**config.mk**
```make
export PLATFORM = ihp-sg13g2
export DESIGN_NAME = mem_stage_flat
export DESIGN_NICKNAME = d
export VERILOG_FILES = /design/src/rtl/mem_stage_if.sv /design/src/rtl/mem_stage.sv /design/src/flat_wrapper.sv
export SDC_FILE = /design/constraint.sdc
export NUM_CORES = 1
export LEC_CHECK = 0
export BUFFER_PORTS_ARGS = -buffer_cell sg13g2_buf_4
export CAP_MARGIN = 10
export CORE_ASPECT_RATIO = 0.9
export CORE_MARGIN = 20
export CORE_UTILIZATION = 55
export CTS_BUF_LIST = sg13g2_buf_8 sg13g2_buf_16
export CTS_CLUSTER_SIZE = 7
export DETAILED_ROUTE_END_ITERATION = 8
export PLACE_DENSITY = 0.88
export SKIP_LAST_GASP = 1
export SYNTH_ARGS = -nofsm -noshare
export SYNTH_HDL_FRONTEND = slang
export SYNTH_SLANG_ARGS = --single-unit
```
**constraint.sdc**
```tcl
create_clock -name clk -period 3.62 [get_ports clk]
set_input_delay 0.905 -clock clk [delete_from_list [all_inputs] [get_ports clk]]
set_output_delay 0.905 -clock clk [all_outputs]
set_load 0.02 [all_outputs]
```
**src/rtl/mem_stage_if.sv**
```systemverilog
// mem_stage_if: execute-side input, data-memory bus and writeback handshake of the Y86 memory stage.
// slave is the stage's own view; master is the surrounding pipeline/memory view.
interface mem_stage_if;
  // Execute-side instruction input
  logic        valid_i;
  logic        ready_o;
  logic [7:0]  icode_i;
  logic [7:0]  stat_i;
  logic [31:0] valE_i;
  logic [31:0] valA_i;
  logic [31:0] valP_i;
  logic [7:0]  dstE_i;
  logic [7:0]  dstM_i;

  // Data-memory req/ack bus
  logic        mem_req_o;
  logic        mem_we_o;
  logic [31:0] mem_addr_o;
  logic [31:0] mem_wdata_o;
  logic [31:0] mem_rdata_i;
  logic        mem_ack_i;
  logic        mem_err_i;

  // Writeback result
  logic        valid_o;
  logic        ready_i;
  logic [7:0]  icode_o;
  logic [7:0]  stat_o;
  logic [31:0] valE_o;
  logic [31:0] valM_o;
  logic [7:0]  dstE_o;
  logic [7:0]  dstM_o;

  modport slave (
    input  valid_i, icode_i, stat_i, valE_i, valA_i, valP_i, dstE_i, dstM_i,
    input  mem_rdata_i, mem_ack_i, mem_err_i, ready_i,
    output ready_o, mem_req_o, mem_we_o, mem_addr_o, mem_wdata_o,
    output valid_o, icode_o, stat_o, valE_o, valM_o, dstE_o, dstM_o
  );

  modport master (
    output valid_i, icode_i, stat_i, valE_i, valA_i, valP_i, dstE_i, dstM_i,
    output mem_rdata_i, mem_ack_i, mem_err_i, ready_i,
    input  ready_o, mem_req_o, mem_we_o, mem_addr_o, mem_wdata_o,
    input  valid_o, icode_o, stat_o, valE_o, valM_o, dstE_o, dstM_o
  );
endinterface

```
**src/rtl/mem_stage.sv**
```systemverilog
// mem_stage: Y86 memory stage. Accepts an execute result, performs the data-memory
// read/write over a req/ack bus (with timeout), and hands the result to writeback.
// Optional macro MEM_ALIGN_CHECK_EN: unaligned accesses fail with STAT_ADR and never reach the bus.
module mem_stage #(
  parameter int unsigned MEM_TIMEOUT = 255,
  parameter logic [7:0]  STAT_AOK    = 8'd1,
  parameter logic [7:0]  STAT_ADR    = 8'd3
) (
  input  logic       clk,
  input  logic       rst,
  mem_stage_if.slave bus
);

  localparam int unsigned CNT_W = 16;
  localparam int unsigned DW    = 32;
  localparam int unsigned BW    = 8;

  localparam logic [BW-1:0] I_RMMOVL = 8'h04;
  localparam logic [BW-1:0] I_MRMOVL = 8'h05;
  localparam logic [BW-1:0] I_CALL   = 8'h08;
  localparam logic [BW-1:0] I_RET    = 8'h09;
  localparam logic [BW-1:0] I_PUSHL  = 8'h0A;
  localparam logic [BW-1:0] I_POPL   = 8'h0B;

  typedef enum logic [1:0] {
    IDLE   = 2'd0,
    ACCESS = 2'd1,
    DONE   = 2'd2
  } state_t;

  state_t           state_q, state_d;
  logic [CNT_W-1:0] cnt_q, cnt_d;
  logic             req_q, req_d;
  logic             we_q, we_d;
  logic             valid_q, valid_d;
  logic [DW-1:0]    addr_q, addr_d;
  logic [DW-1:0]    wdata_q, wdata_d;
  logic [DW-1:0]    vale_q, vale_d;
  logic [DW-1:0]    valm_q, valm_d;
  logic [BW-1:0]    icode_q, icode_d;
  logic [BW-1:0]    stat_q, stat_d;
  logic [BW-1:0]    dste_q, dste_d;
  logic [BW-1:0]    dstm_q, dstm_d;

  logic             dec_acc;
  logic             dec_we;
  logic [DW-1:0]    dec_addr;
  logic [DW-1:0]    dec_wdata;
  logic             dec_misaligned;
  logic             ready_c;
  logic             accept;

  // Decode the memory access an incoming instruction requires
  always_comb begin
    dec_acc   = 1'b0;
    dec_we    = 1'b0;
    dec_addr  = bus.valE_i;
    dec_wdata = bus.valA_i;
    if (bus.stat_i == STAT_AOK) begin
      case (bus.icode_i)
        I_RMMOVL, I_PUSHL: begin
          dec_acc = 1'b1;
          dec_we  = 1'b1;
        end
        I_CALL: begin
          dec_acc   = 1'b1;
          dec_we    = 1'b1;
          dec_wdata = bus.valP_i;
        end
        I_MRMOVL: dec_acc = 1'b1;
        I_POPL, I_RET: begin
          dec_acc  = 1'b1;
          dec_addr = bus.valA_i;
        end
        default: dec_acc = 1'b0;
      endcase
    end
  end

`ifdef MEM_ALIGN_CHECK_EN
  assign dec_misaligned = dec_acc && (dec_addr[1:0] != 2'b00);
`else
  assign dec_misaligned = 1'b0;
`endif

  // A new instruction can enter when idle, or when the held result leaves this cycle
  assign ready_c = (state_q == IDLE) || ((state_q == DONE) && bus.ready_i);
  assign accept  = bus.valid_i && ready_c;

  // Next-state and next-output logic
  always_comb begin
    state_d = state_q;
    cnt_d   = cnt_q;
    req_d   = req_q;
    we_d    = we_q;
    valid_d = valid_q;
    addr_d  = addr_q;
    wdata_d = wdata_q;
    vale_d  = vale_q;
    valm_d  = valm_q;
    icode_d = icode_q;
    stat_d  = stat_q;
    dste_d  = dste_q;
    dstm_d  = dstm_q;

    case (state_q)
      IDLE: state_d = IDLE;
      ACCESS: begin
        cnt_d = cnt_q + CNT_W'(1);
        if (bus.mem_ack_i) begin
          req_d   = 1'b0;
          we_d    = 1'b0;
          valid_d = 1'b1;
          state_d = DONE;
          valm_d  = we_q ? '0 : bus.mem_rdata_i;
          if (bus.mem_err_i) begin
            stat_d = STAT_ADR;
            valm_d = '0;
          end
        end else if (cnt_q == CNT_W'(MEM_TIMEOUT - 1)) begin
          req_d   = 1'b0;
          we_d    = 1'b0;
          valid_d = 1'b1;
          stat_d  = STAT_ADR;
          valm_d  = '0;
          state_d = DONE;
        end
      end
      DONE: begin
        if (bus.ready_i) begin
          valid_d = 1'b0;
          state_d = IDLE;
        end
      end
      default: state_d = IDLE;
    endcase

    // Acceptance overrides the IDLE/DONE bookkeeping above
    if (accept) begin
      icode_d = bus.icode_i;
      stat_d  = bus.stat_i;
      vale_d  = bus.valE_i;
      dste_d  = bus.dstE_i;
      dstm_d  = bus.dstM_i;
      valm_d  = '0;
      cnt_d   = '0;
      if (dec_misaligned) begin
        stat_d  = STAT_ADR;
        valid_d = 1'b1;
        state_d = DONE;
      end else if (dec_acc) begin
        req_d   = 1'b1;
        we_d    = dec_we;
        addr_d  = dec_addr;
        wdata_d = dec_wdata;
        valid_d = 1'b0;
        state_d = ACCESS;
      end else begin
        valid_d = 1'b1;
        state_d = DONE;
      end
    end
  end

  // State and output registers
  always_ff @(posedge clk or negedge rst) begin
    if (!rst) begin
      state_q <= IDLE;
      cnt_q   <= '0;
      req_q   <= 1'b0;
      we_q    <= 1'b0;
      valid_q <= 1'b0;
      addr_q  <= '0;
      wdata_q <= '0;
      vale_q  <= '0;
      valm_q  <= '0;
      icode_q <= '0;
      stat_q  <= STAT_AOK;
      dste_q  <= '0;
      dstm_q  <= '0;
    end else begin
      state_q <= state_d;
      cnt_q   <= cnt_d;
      req_q   <= req_d;
      we_q    <= we_d;
      valid_q <= valid_d;
      addr_q  <= addr_d;
      wdata_q <= wdata_d;
      vale_q  <= vale_d;
      valm_q  <= valm_d;
      icode_q <= icode_d;
      stat_q  <= stat_d;
      dste_q  <= dste_d;
      dstm_q  <= dstm_d;
    end
  end

  assign bus.ready_o     = ready_c;
  assign bus.mem_req_o   = req_q;
  assign bus.mem_we_o    = we_q;
  assign bus.mem_addr_o  = addr_q;
  assign bus.mem_wdata_o = wdata_q;
  assign bus.valid_o     = valid_q;
  assign bus.icode_o     = icode_q;
  assign bus.stat_o      = stat_q;
  assign bus.valE_o      = vale_q;
  assign bus.valM_o      = valm_q;
  assign bus.dstE_o      = dste_q;
  assign bus.dstM_o      = dstm_q;

endmodule

```
**src/flat_wrapper.sv**
```systemverilog
// flat-port wrapper written by rule: the top's interface ports become plain ports
module mem_stage_flat 
#(
  parameter int unsigned MEM_TIMEOUT = 255,
  parameter logic [7:0]  STAT_AOK    = 8'd1,
  parameter logic [7:0]  STAT_ADR    = 8'd3
)
  (clk, rst, bus_valid_i, bus_icode_i, bus_stat_i, bus_valE_i, bus_valA_i, bus_valP_i, bus_dstE_i, bus_dstM_i, bus_mem_rdata_i, bus_mem_ack_i, bus_mem_err_i, bus_ready_i, bus_ready_o, bus_mem_req_o, bus_mem_we_o, bus_mem_addr_o, bus_mem_wdata_o, bus_valid_o, bus_icode_o, bus_stat_o, bus_valE_o, bus_valM_o, bus_dstE_o, bus_dstM_o);
  mem_stage_if bus_i ();
  input  logic clk;
  input  logic rst;
  input wire logic [$bits(bus_i.valid_i)-1:0] bus_valid_i;
  input wire logic [$bits(bus_i.icode_i)-1:0] bus_icode_i;
  input wire logic [$bits(bus_i.stat_i)-1:0] bus_stat_i;
  input wire logic [$bits(bus_i.valE_i)-1:0] bus_valE_i;
  input wire logic [$bits(bus_i.valA_i)-1:0] bus_valA_i;
  input wire logic [$bits(bus_i.valP_i)-1:0] bus_valP_i;
  input wire logic [$bits(bus_i.dstE_i)-1:0] bus_dstE_i;
  input wire logic [$bits(bus_i.dstM_i)-1:0] bus_dstM_i;
  input wire logic [$bits(bus_i.mem_rdata_i)-1:0] bus_mem_rdata_i;
  input wire logic [$bits(bus_i.mem_ack_i)-1:0] bus_mem_ack_i;
  input wire logic [$bits(bus_i.mem_err_i)-1:0] bus_mem_err_i;
  input wire logic [$bits(bus_i.ready_i)-1:0] bus_ready_i;
  output wire logic [$bits(bus_i.ready_o)-1:0] bus_ready_o;
  output wire logic [$bits(bus_i.mem_req_o)-1:0] bus_mem_req_o;
  output wire logic [$bits(bus_i.mem_we_o)-1:0] bus_mem_we_o;
  output wire logic [$bits(bus_i.mem_addr_o)-1:0] bus_mem_addr_o;
  output wire logic [$bits(bus_i.mem_wdata_o)-1:0] bus_mem_wdata_o;
  output wire logic [$bits(bus_i.valid_o)-1:0] bus_valid_o;
  output wire logic [$bits(bus_i.icode_o)-1:0] bus_icode_o;
  output wire logic [$bits(bus_i.stat_o)-1:0] bus_stat_o;
  output wire logic [$bits(bus_i.valE_o)-1:0] bus_valE_o;
  output wire logic [$bits(bus_i.valM_o)-1:0] bus_valM_o;
  output wire logic [$bits(bus_i.dstE_o)-1:0] bus_dstE_o;
  output wire logic [$bits(bus_i.dstM_o)-1:0] bus_dstM_o;
  assign bus_i.valid_i = bus_valid_i;
  assign bus_i.icode_i = bus_icode_i;
  assign bus_i.stat_i = bus_stat_i;
  assign bus_i.valE_i = bus_valE_i;
  assign bus_i.valA_i = bus_valA_i;
  assign bus_i.valP_i = bus_valP_i;
  assign bus_i.dstE_i = bus_dstE_i;
  assign bus_i.dstM_i = bus_dstM_i;
  assign bus_i.mem_rdata_i = bus_mem_rdata_i;
  assign bus_i.mem_ack_i = bus_mem_ack_i;
  assign bus_i.mem_err_i = bus_mem_err_i;
  assign bus_i.ready_i = bus_ready_i;
  assign bus_ready_o = bus_i.ready_o;
  assign bus_mem_req_o = bus_i.mem_req_o;
  assign bus_mem_we_o = bus_i.mem_we_o;
  assign bus_mem_addr_o = bus_i.mem_addr_o;
  assign bus_mem_wdata_o = bus_i.mem_wdata_o;
  assign bus_valid_o = bus_i.valid_o;
  assign bus_icode_o = bus_i.icode_o;
  assign bus_stat_o = bus_i.stat_o;
  assign bus_valE_o = bus_i.valE_o;
  assign bus_valM_o = bus_i.valM_o;
  assign bus_dstE_o = bus_i.dstE_o;
  assign bus_dstM_o = bus_i.dstM_o;
  mem_stage #(.MEM_TIMEOUT(MEM_TIMEOUT), .STAT_AOK(STAT_AOK), .STAT_ADR(STAT_ADR)) u_core (.clk(clk), .rst(rst), .bus(bus_i));
endmodule
```
==> qor.csv, run 1 <==
metric,value,unit
status,"complete, but fails checks",
violations,max-fanout violations,
syn-cell-area,15000,µm²
highest_layer,Metal5,
synth_common_cells,"mux2_1 (213), dfrbpq_1 (181), and2_1 (66)",
worstPathCellList,"buf_4, nor4_2, nand4_1, nor4_2, buf_1, mux2_1, mux2_1",
synth_comb_area_leader,multiplexers,
syn_area_per_cell,23.8,µm²
clk_path_buf_depth,3,
crit_type,in2reg,
synth_xor_area_share,1.45,%
fp.dieArea,42200,µm²
wl_metal4,1180,µm
tightest_slew,461,ps
maxSlewHeadroom,81.6,%
die_y,197,µm
num_io_pins,330,
yosys.area_share.simple,9.15,%
yosysMostFrequentCell,mux2_1,
synth_compound_area_share,1.60,%
rsz0062_at_grt,no,
hp-class,reg2reg,
synthCells,633,
ys_types,32,
drt_first_pass_iters,4,
ys_ff_latch,181,
crit_fanout,8,
grt_pass1_vias,6964,
synth-main-ff-cell,dfrbpq_1,
setup_viol,0,
num_vias,6438,
p_clk_share,37.1,%
fmaxAchievable,419,MHz
globalRoute.totalOverflow,0,
io_buffer_count,329,
cts.sinks,181,
clk_latency,380,ps
tns,0,ps
start_util,57.2,%
root_buffer,buf_8,
numCtsBuffers,49,
slew_violations,0,
cts_resized,0,
antenna_cells,0,
yosysWarnings,1,
final_nets,1215,
core_area,26300,µm²
clk_pin_slew,30,ps
wl_per_cell,38.3,µm
fill_cells,871,
arrival,2640,ps
hold_buffers,0,
combPwrFrac,9.1,%
finalWeightedCongestion,0.637,
antenna_found_initial,0,
yosysSeqAreaShare,59.0,%
vias_per_cell,6.09,
leakage,527,nW
skew,15.7,ps
grt_max_degree,17,
endpoint_kind,register,
critPathMaxStageDelay,450,ps
p_switching,0.000911,W
hpwl,32200,µm
cts_setup_buffers,0,
synth_top_area_share,59.0,%
drv_fanout,1,
synth_area_leader_cell,dfrbpq_1,
htreeDepth,5,
layout-drive-gt1-share,36.7,%
drc,0,
power_density,247,nW/µm²
cts_tree,done,
die_x,214,µm
p_sw_share,17.1,%
finalHoldViolCount,0,
seqPwrFrac,53.8,%
cpMaxStageDelayCell,nor4_2,
ir_drop,2.55,mV
synth_nets,799,
synth_area_leaders,"dfrbpq_1 (59%), mux2_1 (26%), and2_1 (4.0%), buf_1 (1.1%), xor2_1 (0.97%)",
wl_metal3,17700,µm
syn_to_final_growth,43.4,%
wl,40500,µm
drt_iter0_drc,341,
track_usage,12.6,%
crit_required,3870,ps
rows,40,
synth_mux_area_share,26.0,%
tap_cells,0,
metal2_length,21600,µm
min_period,2390,ps
p_int,0.00441,W
fin_crit_sh,65.9,%
critPathLaunchType,input pin,
hold_slack,294,ps
maxCapViolCount,0,
grt_pass1_wl,58100,µm
ant_nets,0,
-- cells in the final DEF, fill, tap and decap left out, drive strengths merged, types with 4 or more instances in the layout --
cell,n
xnor2,5
nand2b,9
a21oi,7
nor4,6
o21ai,14
buf,451
inv,26
nand2,16
nor2,19
nor2b,4
xor2,10
mux2,215
and2,66
nand4,6
nand3,5
dfrbpq,181
-- worst max-delay path: cells and delay by family --
kind / cells / cell delay (ps)
multiplexers: 2 / 360
AND/OR/NAND/NOR: 3 / 990
buffers and inverters: 2 / 380
-- metrics by stage --
stage,instances,area (µm²),total power (W),setup slack (ps),utilization (%)
2_1_floorplan,633,15000,0.00305,1420,-
3_3_place_gp,998,20000,0.00335,918,76.1
3_5_place_dp,998,20000,0.00336,837,76.1
4_1_cts,1058,21600,0.00532,1260,82.1
5_1_grt,1058,21600,0.00545,1130,82.1
6_report,1058,21600,0.00532,1230,82.1
-- final cells by class --
class / count / area (µm²) / area share [%]
flip-flops and latches: 181 / 8870 / 41.1
multi-input cells: 400 / 5740 / 26.6
repair buffers: 402 / 5310 / 24.6
clock buffers: 49 / 1500 / 6.98
inverters: 15 / 81.6 / 0.379
clock inverters: 11 / 59.9 / 0.278
-- layer usage --
layer | up-vias | GRT usage, %
Metal5 | - | 0
Metal4 | 2 | 0.614
Metal3 | 134 | 19.3
Metal2 | 3117 | 31.6
Metal1 | 3185 | -
-- worst paths after layout --
path	startpoint	end	slack, ps	cells after the start
max in group asynchronous	rst	u_core.bus.mem_addr_o[13]	1850	5
min in group asynchronous	rst	u_core.bus.valM_o[26]	890	2
hold / removal	u_core.bus.stat_o[1]	u_core.bus.stat_o[1]	290	2
hold reg to reg	u_core.bus.stat_o[1]	u_core.bus.stat_o[1]	290	2
setup reg to reg	u_core.cnt_q[4]	u_core.bus.valM_o[21]	1540	7
setup / recovery	bus_icode_i[6]	u_core.bus.mem_wdata_o[11]	1230	7
-- flip-flops by register name (all words and copies together) (netlist names) --
register / flops
u_core.bus.dstE_o: 8
u_core.bus.valM_o: 32
u_core.bus.mem_req_o: 1
u_core.bus.valE_o: 32
u_core.bus.mem_wdata_o: 32
u_core.bus.stat_o: 8
u_core.state_q: 2
u_core.bus.mem_addr_o: 32
u_core.bus.icode_o: 8
u_core.bus.dstM_o: 8
u_core.bus.mem_we_o: 1
u_core.cnt_q: 16
u_core.bus.valid_o: 1
-- power by group through the flow --
stage	sequential, W	clock, W	combinational, W
6_report	0.00286	0.00197	0.000486
5_1_grt	0.00287	0.00207	0.000512
4_1_cts	0.00286	0.00197	0.000487
3_5_place_dp	0.00288	0	0.000481
3_3_place_gp	0.00288	0	0.000469
2_1_floorplan	0.00293	0	0.000117
-- cells by family (layout without fill, tap and decap cells) --
family / Yosys count / count (layout)
xor+xnor: 15 / 15
mux: 215 / 215
simple gates: 145 / 145
flops: 181 / 181
compound gates: 25 / 25
buf+inv: 52 / 477
Power figures use the tool's default switching activity.
==> run 2: changes to the inputs <==
Settings changed: CORE_UTILIZATION 55 to 46, PLACE_DENSITY 0.88 to 0.78.
Clock period 3.62 ns to 1.95 ns, I/O delays scaled along.
==> run 2 against run 1 <==
Net effect: the flow still finishes with violations (max-fanout violations); die area is 16% higher; combinational power is 85% higher; utilization is 13 points lower; largest cell class unchanged; highest routed layer unchanged.
==> qor.csv, run 2 (synthesis results as in run 1) <==
metric,value,unit,change
status,"complete, but fails checks",,
violations,max-fanout violations,,
clk_latency,380,ps,about the same
grt_pass1_wl,55800,µm,-4.0%
final_cell_mix,"buf_4 (340), mux2_1 (213), dfrbpq_1 (181), and2_1 (66), buf_1 (60)",,
numCtsBuffers,49,,unchanged
hold_buffers,0,,unchanged
endpoint_kind,register,,
skew,21.3,ps,+5.61 ps
crit_fanout,8,,unchanged
highest_layer,Metal5,,
wl_per_cell,35.7,µm,-6.8%
seqPwrFrac,53.9,%,about the same
rr_worst_depth,7,,unchanged
leakage,826,nW,+57%
die_x,231,µm,+7.6%
ant_nets,0,,unchanged
final_nets,1236,,+1.7%
cts_setup_buffers,0,,unchanged
min_period,1650,ps,
ir_drop,8.86,mV,+250%
core_area,31600,µm²,+20%
cpMaxStageDelayCell,or4_1,,
htreeDepth,5,,unchanged
grt_pass1_vias,6792,,-2.5%
crit_required,2200,ps,-1670 ps
p_switching,0.00165,W,+81%
drt_iter0_drc,221,,-35%
grt_max_degree,17,,unchanged
globalRoute.totalOverflow,0,,unchanged
p_int,0.00820,W,+86%
fp.dieArea,48800,µm²,+16%
rr_startpoint,u_core.cnt_q[4],,
postLayoutCoreUtil,69.5,%,-13 points
hpwl,32000,µm,-0.61%
hp-class,in2reg,,
critPathBufInv,2,,unchanged
die_y,212,µm,+7.4%
vias_per_cell,5.71,,-6.1%
syn_to_final_growth,46.0,%,
combPwrFrac,9.1,%,about the same
final_common_cell,buf_4,,
final.setup.worst_slack,300,ps,-934 ps
wl_metal4,321,µm,-73%
wl,38500,µm,-4.9%
maxCapViolCount,0,,unchanged
finalWeightedCongestion,0.638,,+0.24%
cts_resized,0,,unchanged
critPathLaunchType,register,,
maxSlewHeadroom,84.0,%,+2.3 points
path_delay_family,simple AND/OR/NAND/NOR gates,,
tap_cells,0,,unchanged
p_clk_share,37.0,%,about the same
place_ws,-99.3,ps,-936 ps
critPathMaxStageDelay,270,ps,-180 ps
antenna_cells,0,,unchanged
drc,0,,unchanged
power_density,448,nW/µm²,+82%
fill_cells,1355,,+56%
cts_tree,done,,
whs_endpoint,u_core.bus.stat_o[2],,
start_util,47.6,%,-9.7 points
slew_violations,0,,unchanged
clk_path_buf_depth,3,,unchanged
cts.sinks,181,,unchanged
rows,44,,+10%
num_io_pins,330,,unchanged
worstPathCellList,"nand4_1, or4_1, or2_1, a21oi_1, buf_2, buf_1, mux2_1",,
rsz0062_at_grt,no,,
io_buffer_count,329,,unchanged
metal2_length,18700,µm,-14%
rrSetupSlack,300,ps,-1240 ps
tightest_slew,402,ps,-58.4 ps
drv_fanout,1,,unchanged
p_sw_share,16.7,%,-0.40 points
clk_pin_slew,30,ps,about the same
setup_viol,0,,unchanged
layout-drive-gt1-share,38.9,%,+2.3 points
antenna_found_initial,0,,unchanged
min_path_cells,3,,+1
crit_type,reg2reg,,
hold_path_startpoint,bus_stat_i[2],,
drt_first_pass_iters,4,,unchanged
root_buffer,buf_8,,
finalHoldViolCount,0,,unchanged
track_usage,10.3,%,-2.2 points
num_vias,6166,,-4.2%
rr_endpoint,u_core.bus.valM_o[7],,
wl_metal3,19500,µm,+10%
fin_crit_sh,84.6,%,
arrival,1900,ps,-740 ps
fmaxAchievable,606,MHz,
## run 2: changes by cell type in the layout (fill, tap and decap cells not counted), sizes merged
cell / previous run / this run
buf: 451 / 472
## run 2: worst max-delay path by stage
stage / to / slack, ps / cells past startpoint / from
after floorplan: u_core.bus.mem_wdata_o[10] / 170 / 6 / bus_icode_i[6]
after global placement: u_core.bus.mem_wdata_o[11] / -30 / 8 / bus_icode_i[6]
after detailed placement: u_core.bus.mem_wdata_o[2] / -100 / 8 / bus_icode_i[6]
after CTS: u_core.bus.mem_wdata_o[7] / 280 / 8 / bus_icode_i[6]
after global routing: u_core.bus.mem_wdata_o[28] / 180 / 8 / bus_icode_i[6]
final: u_core.bus.valM_o[7] / 300 / 7 / u_core.cnt_q[4]
## run 2: area by class of cell
type | count | area (µm²) | share of cell area, %
Sequential cell | 181 | 8870 | 40.4
Clock buffer | 49 | 1500 | 6.85
Inverter | 15 | 81.6 | 0.372
Timing Repair Buffer | 423 | 5710 | 26.0
Clock inverter | 11 | 59.9 | 0.273
Multi-Input combinational cell | 400 | 5740 | 26.1
## run 2: stage by stage
stage	cells	hold slack, ps	TNS, ps	total power (W)	area [µm²]
after detailed placement	1019	288	-2100	0.00625	20400
after global placement	1019	279	-226	0.00624	20400
after global routing	1079	238	0	0.0101	22000
after floorplan	633	300	0	0.00566	15000
final	1079	291	0	0.00985	22000
after CTS	1079	273	0	0.00988	22000
## run 2: power groups by stage
stage               clock network [W]  logic, W  registers [W]
CTS                           0.00366  0.000908        0.00531
global route                  0.00384  0.000957        0.00532
floorplan                           0  0.000218        0.00544
detailed placement                  0  0.000905        0.00535
global placement                    0  0.000893        0.00535
finish                        0.00364  0.000899        0.00531
## run 2: metal layers
metal / global-route usage [%] / up-vias
Metal4: 0.0721 / 2
Metal5: 0 / -
Metal3: 18.9 / 58
Metal2: 22.8 / 2872
Metal1: - / 3234
## run 2: worst min-delay path, delay by kind of cell
family	cells	cell delay [ps]
simple gates	1	30
buf+inv	1	60
compound gates	1	40
==> run 3: changes to the inputs <==
Settings changed: CORE_UTILIZATION 46 to 51, PLACE_DENSITY 0.78 to 0.83.
Clock period 1.95 ns to 1.73 ns, I/O delays scaled along.
==> run 3 against run 2 <==
Net effect: the run still ends with max-fanout violations unresolved; final cell count up 0.28%; total power up 13%; via count about the same; wire length down 2.9%; clock skew down 13 ps; non-clock buffer count up 3; combinational power up 11%; first-iteration DRC count up 8.1%; sequential power up 13%; critical path type unchanged; largest cell class unchanged; highest routed layer is now Metal4.
==> qor.csv, run 3 (synthesis results as in run 1) <==
metric,value,unit,change
crit_required,1980,ps,-220 ps
final_cell_mix,"buf_4 (332), mux2_1 (213), dfrbpq_1 (181), buf_1 (70), and2_1 (66)",,
min_period,1590,ps,-58.8 ps
final.setup.worst_slack,138,ps,-161 ps
die_y,203,µm,-4.1%
finalWeightedCongestion,0.596,,-6.6%
drc,0,,unchanged
core_area,28700,µm²,-9.4%
violations,max-fanout violations,,
tightest_slew,350,ps,-52.0 ps
status,"complete, but fails checks",,
final_common_cell,buf_4,,
fmaxAchievable,628,MHz,+3.7%
cts_setup_buffers,0,,unchanged
start_util,52.5,%,+4.9 points
postLayoutCoreUtil,76.8,%,+7.3 points
vias_per_cell,5.70,,-0.29%
skew,8.66,ps,-12.6 ps
path_delay_family,simple AND/OR/NAND/NOR gates,,
final_nets,1239,,+0.24%
die_x,221,µm,-4.2%
slew_violations,0,,unchanged
grt_max_degree,17,,unchanged
fin_cells,1082,,+0.28%
setup_viol,0,,unchanged
antenna_found_initial,0,,unchanged
syn_to_final_growth,46.2,%,
wl,37300,µm,-2.9%
ant_nets,0,,unchanged
tap_cells,0,,unchanged
root_buffer,buf_8,,
place_ws,-106,ps,-6.95 ps
rows,42,,-4.5%
finalPower,0.0111,W,+13%
track_usage,10.9,%,+0.58 points
drt_iter0_drc,239,,+8.1%
fp.dieArea,44800,µm²,-8.1%
endpoint_kind,register,,
arrival,1840,ps,-60 ps
num_io_pins,330,,unchanged
clk_pin_slew,30,ps,about the same
wl_per_cell,34.5,µm,-3.2%
maxSlewHeadroom,86.0,%,+2.1 points
io_buffer_count,329,,unchanged
cts_tree,done,,
leakage,651,nW,-21%
num_vias,6165,,-0.016%
cpMaxStageDelayCell,or4_1,,
drt_first_pass_iters,4,,unchanged
hpwl,30000,µm,-6.3%
fin_crit_sh,92.0,%,+7.4 points
grt_pass1_wl,54300,µm,-2.7%
hp-class,in2reg,,
critPathMaxStageDelay,270,ps,about the same
htreeDepth,5,,unchanged
rsz0062_at_grt,no,,
crit_type,reg2reg,,
clk_path_buf_depth,3,,unchanged
dp_cells,1022,,+0.29%
grt_pass1_vias,6763,,-0.43%
layout-drive-gt1-share,38.2,%,-0.75 points
critPathBufInv,2,,unchanged
critPathLaunchType,register,,
antenna_cells,0,,unchanged
cts.sinks,181,,unchanged
numCtsBuffers,49,,unchanged
globalRoute.totalOverflow,0,,unchanged
clk_latency,370,ps,about the same
ir_drop,7.32,mV,-17%
worstPathCellList,"nand4_1, or4_1, or2_1, a21oi_1, buf_8, buf_2, mux2_1",,
maxCapViolCount,0,,unchanged
finalHoldViolCount,0,,unchanged
drv_fanout,1,,unchanged
power_density,504,nW/µm²,+12%
crit_fanout,8,,unchanged
## run 3: final cells by class
class	count	area, µm²
Sequential cell	181	8870
Timing Repair Buffer	426	5740
Clock inverter	11	59.9
Fill cell	1073	6660
Clock buffer	49	1500
Inverter	15	81.6
Multi-Input combinational cell	400	5740
## run 3: path summary, 6_finish.rpt
check | from | to | slack (ps) | cells after the start
worst min-delay path | bus_stat_i[2] | u_core.bus.stat_o[2] | 230 | 3
worst max-delay path | u_core.cnt_q[4] | u_core.bus.valM_o[25] | 140 | 7
min in group asynchronous | rst | u_core.bus.mem_wdata_o[27] | 450 | 2
max in group asynchronous | rst | u_core.bus.mem_addr_o[12] | 880 | 3
worst max register to register | u_core.cnt_q[4] | u_core.bus.valM_o[25] | 140 | 7
worst min register to register | u_core.bus.icode_o[0] | u_core.bus.icode_o[0] | 290 | 2
## run 3: per-layer routing
layer | routed length (µm) | GRT usage, %
Metal2 | 20600 | 27.1
Metal3 | 16500 | 17.5
Metal4 | 300 | 0.0875
Metal5 | 0 | 0
## run 3: worst reg2reg max path, stage by stage (launching register included)
cell and delay [ps]:
dfrbpq_1 220, nand4_1 240, or4_1 270, or2_1 130, a21oi_1 140, buf_8 130, buf_2 150, mux2_1 190
## run 3: power by group
group / switching (W) / internal [W] / total [W]
sequential: 0.0000822 / 0.00590 / 0.00598
clock: 0.00133 / 0.00276 / 0.00409
combinational: 0.000435 / 0.000569 / 0.00100
## run 3: repair_timing
item	4_1_cts	5_1_grt
resized for setup	0	1
hold buffers	0	0
setup endpoints to repair	0	2
## run 3: metrics by stage
stage          hold WS [ps]  setup TNS, ps  area, µm²
6_report                233              0      22000
3_3_place_gp            276           -659      20400
4_1_cts                 211              0      22000
2_1_floorplan           300              0      15000
5_1_grt                 206              0      22000
3_5_place_dp            280          -2360      20400
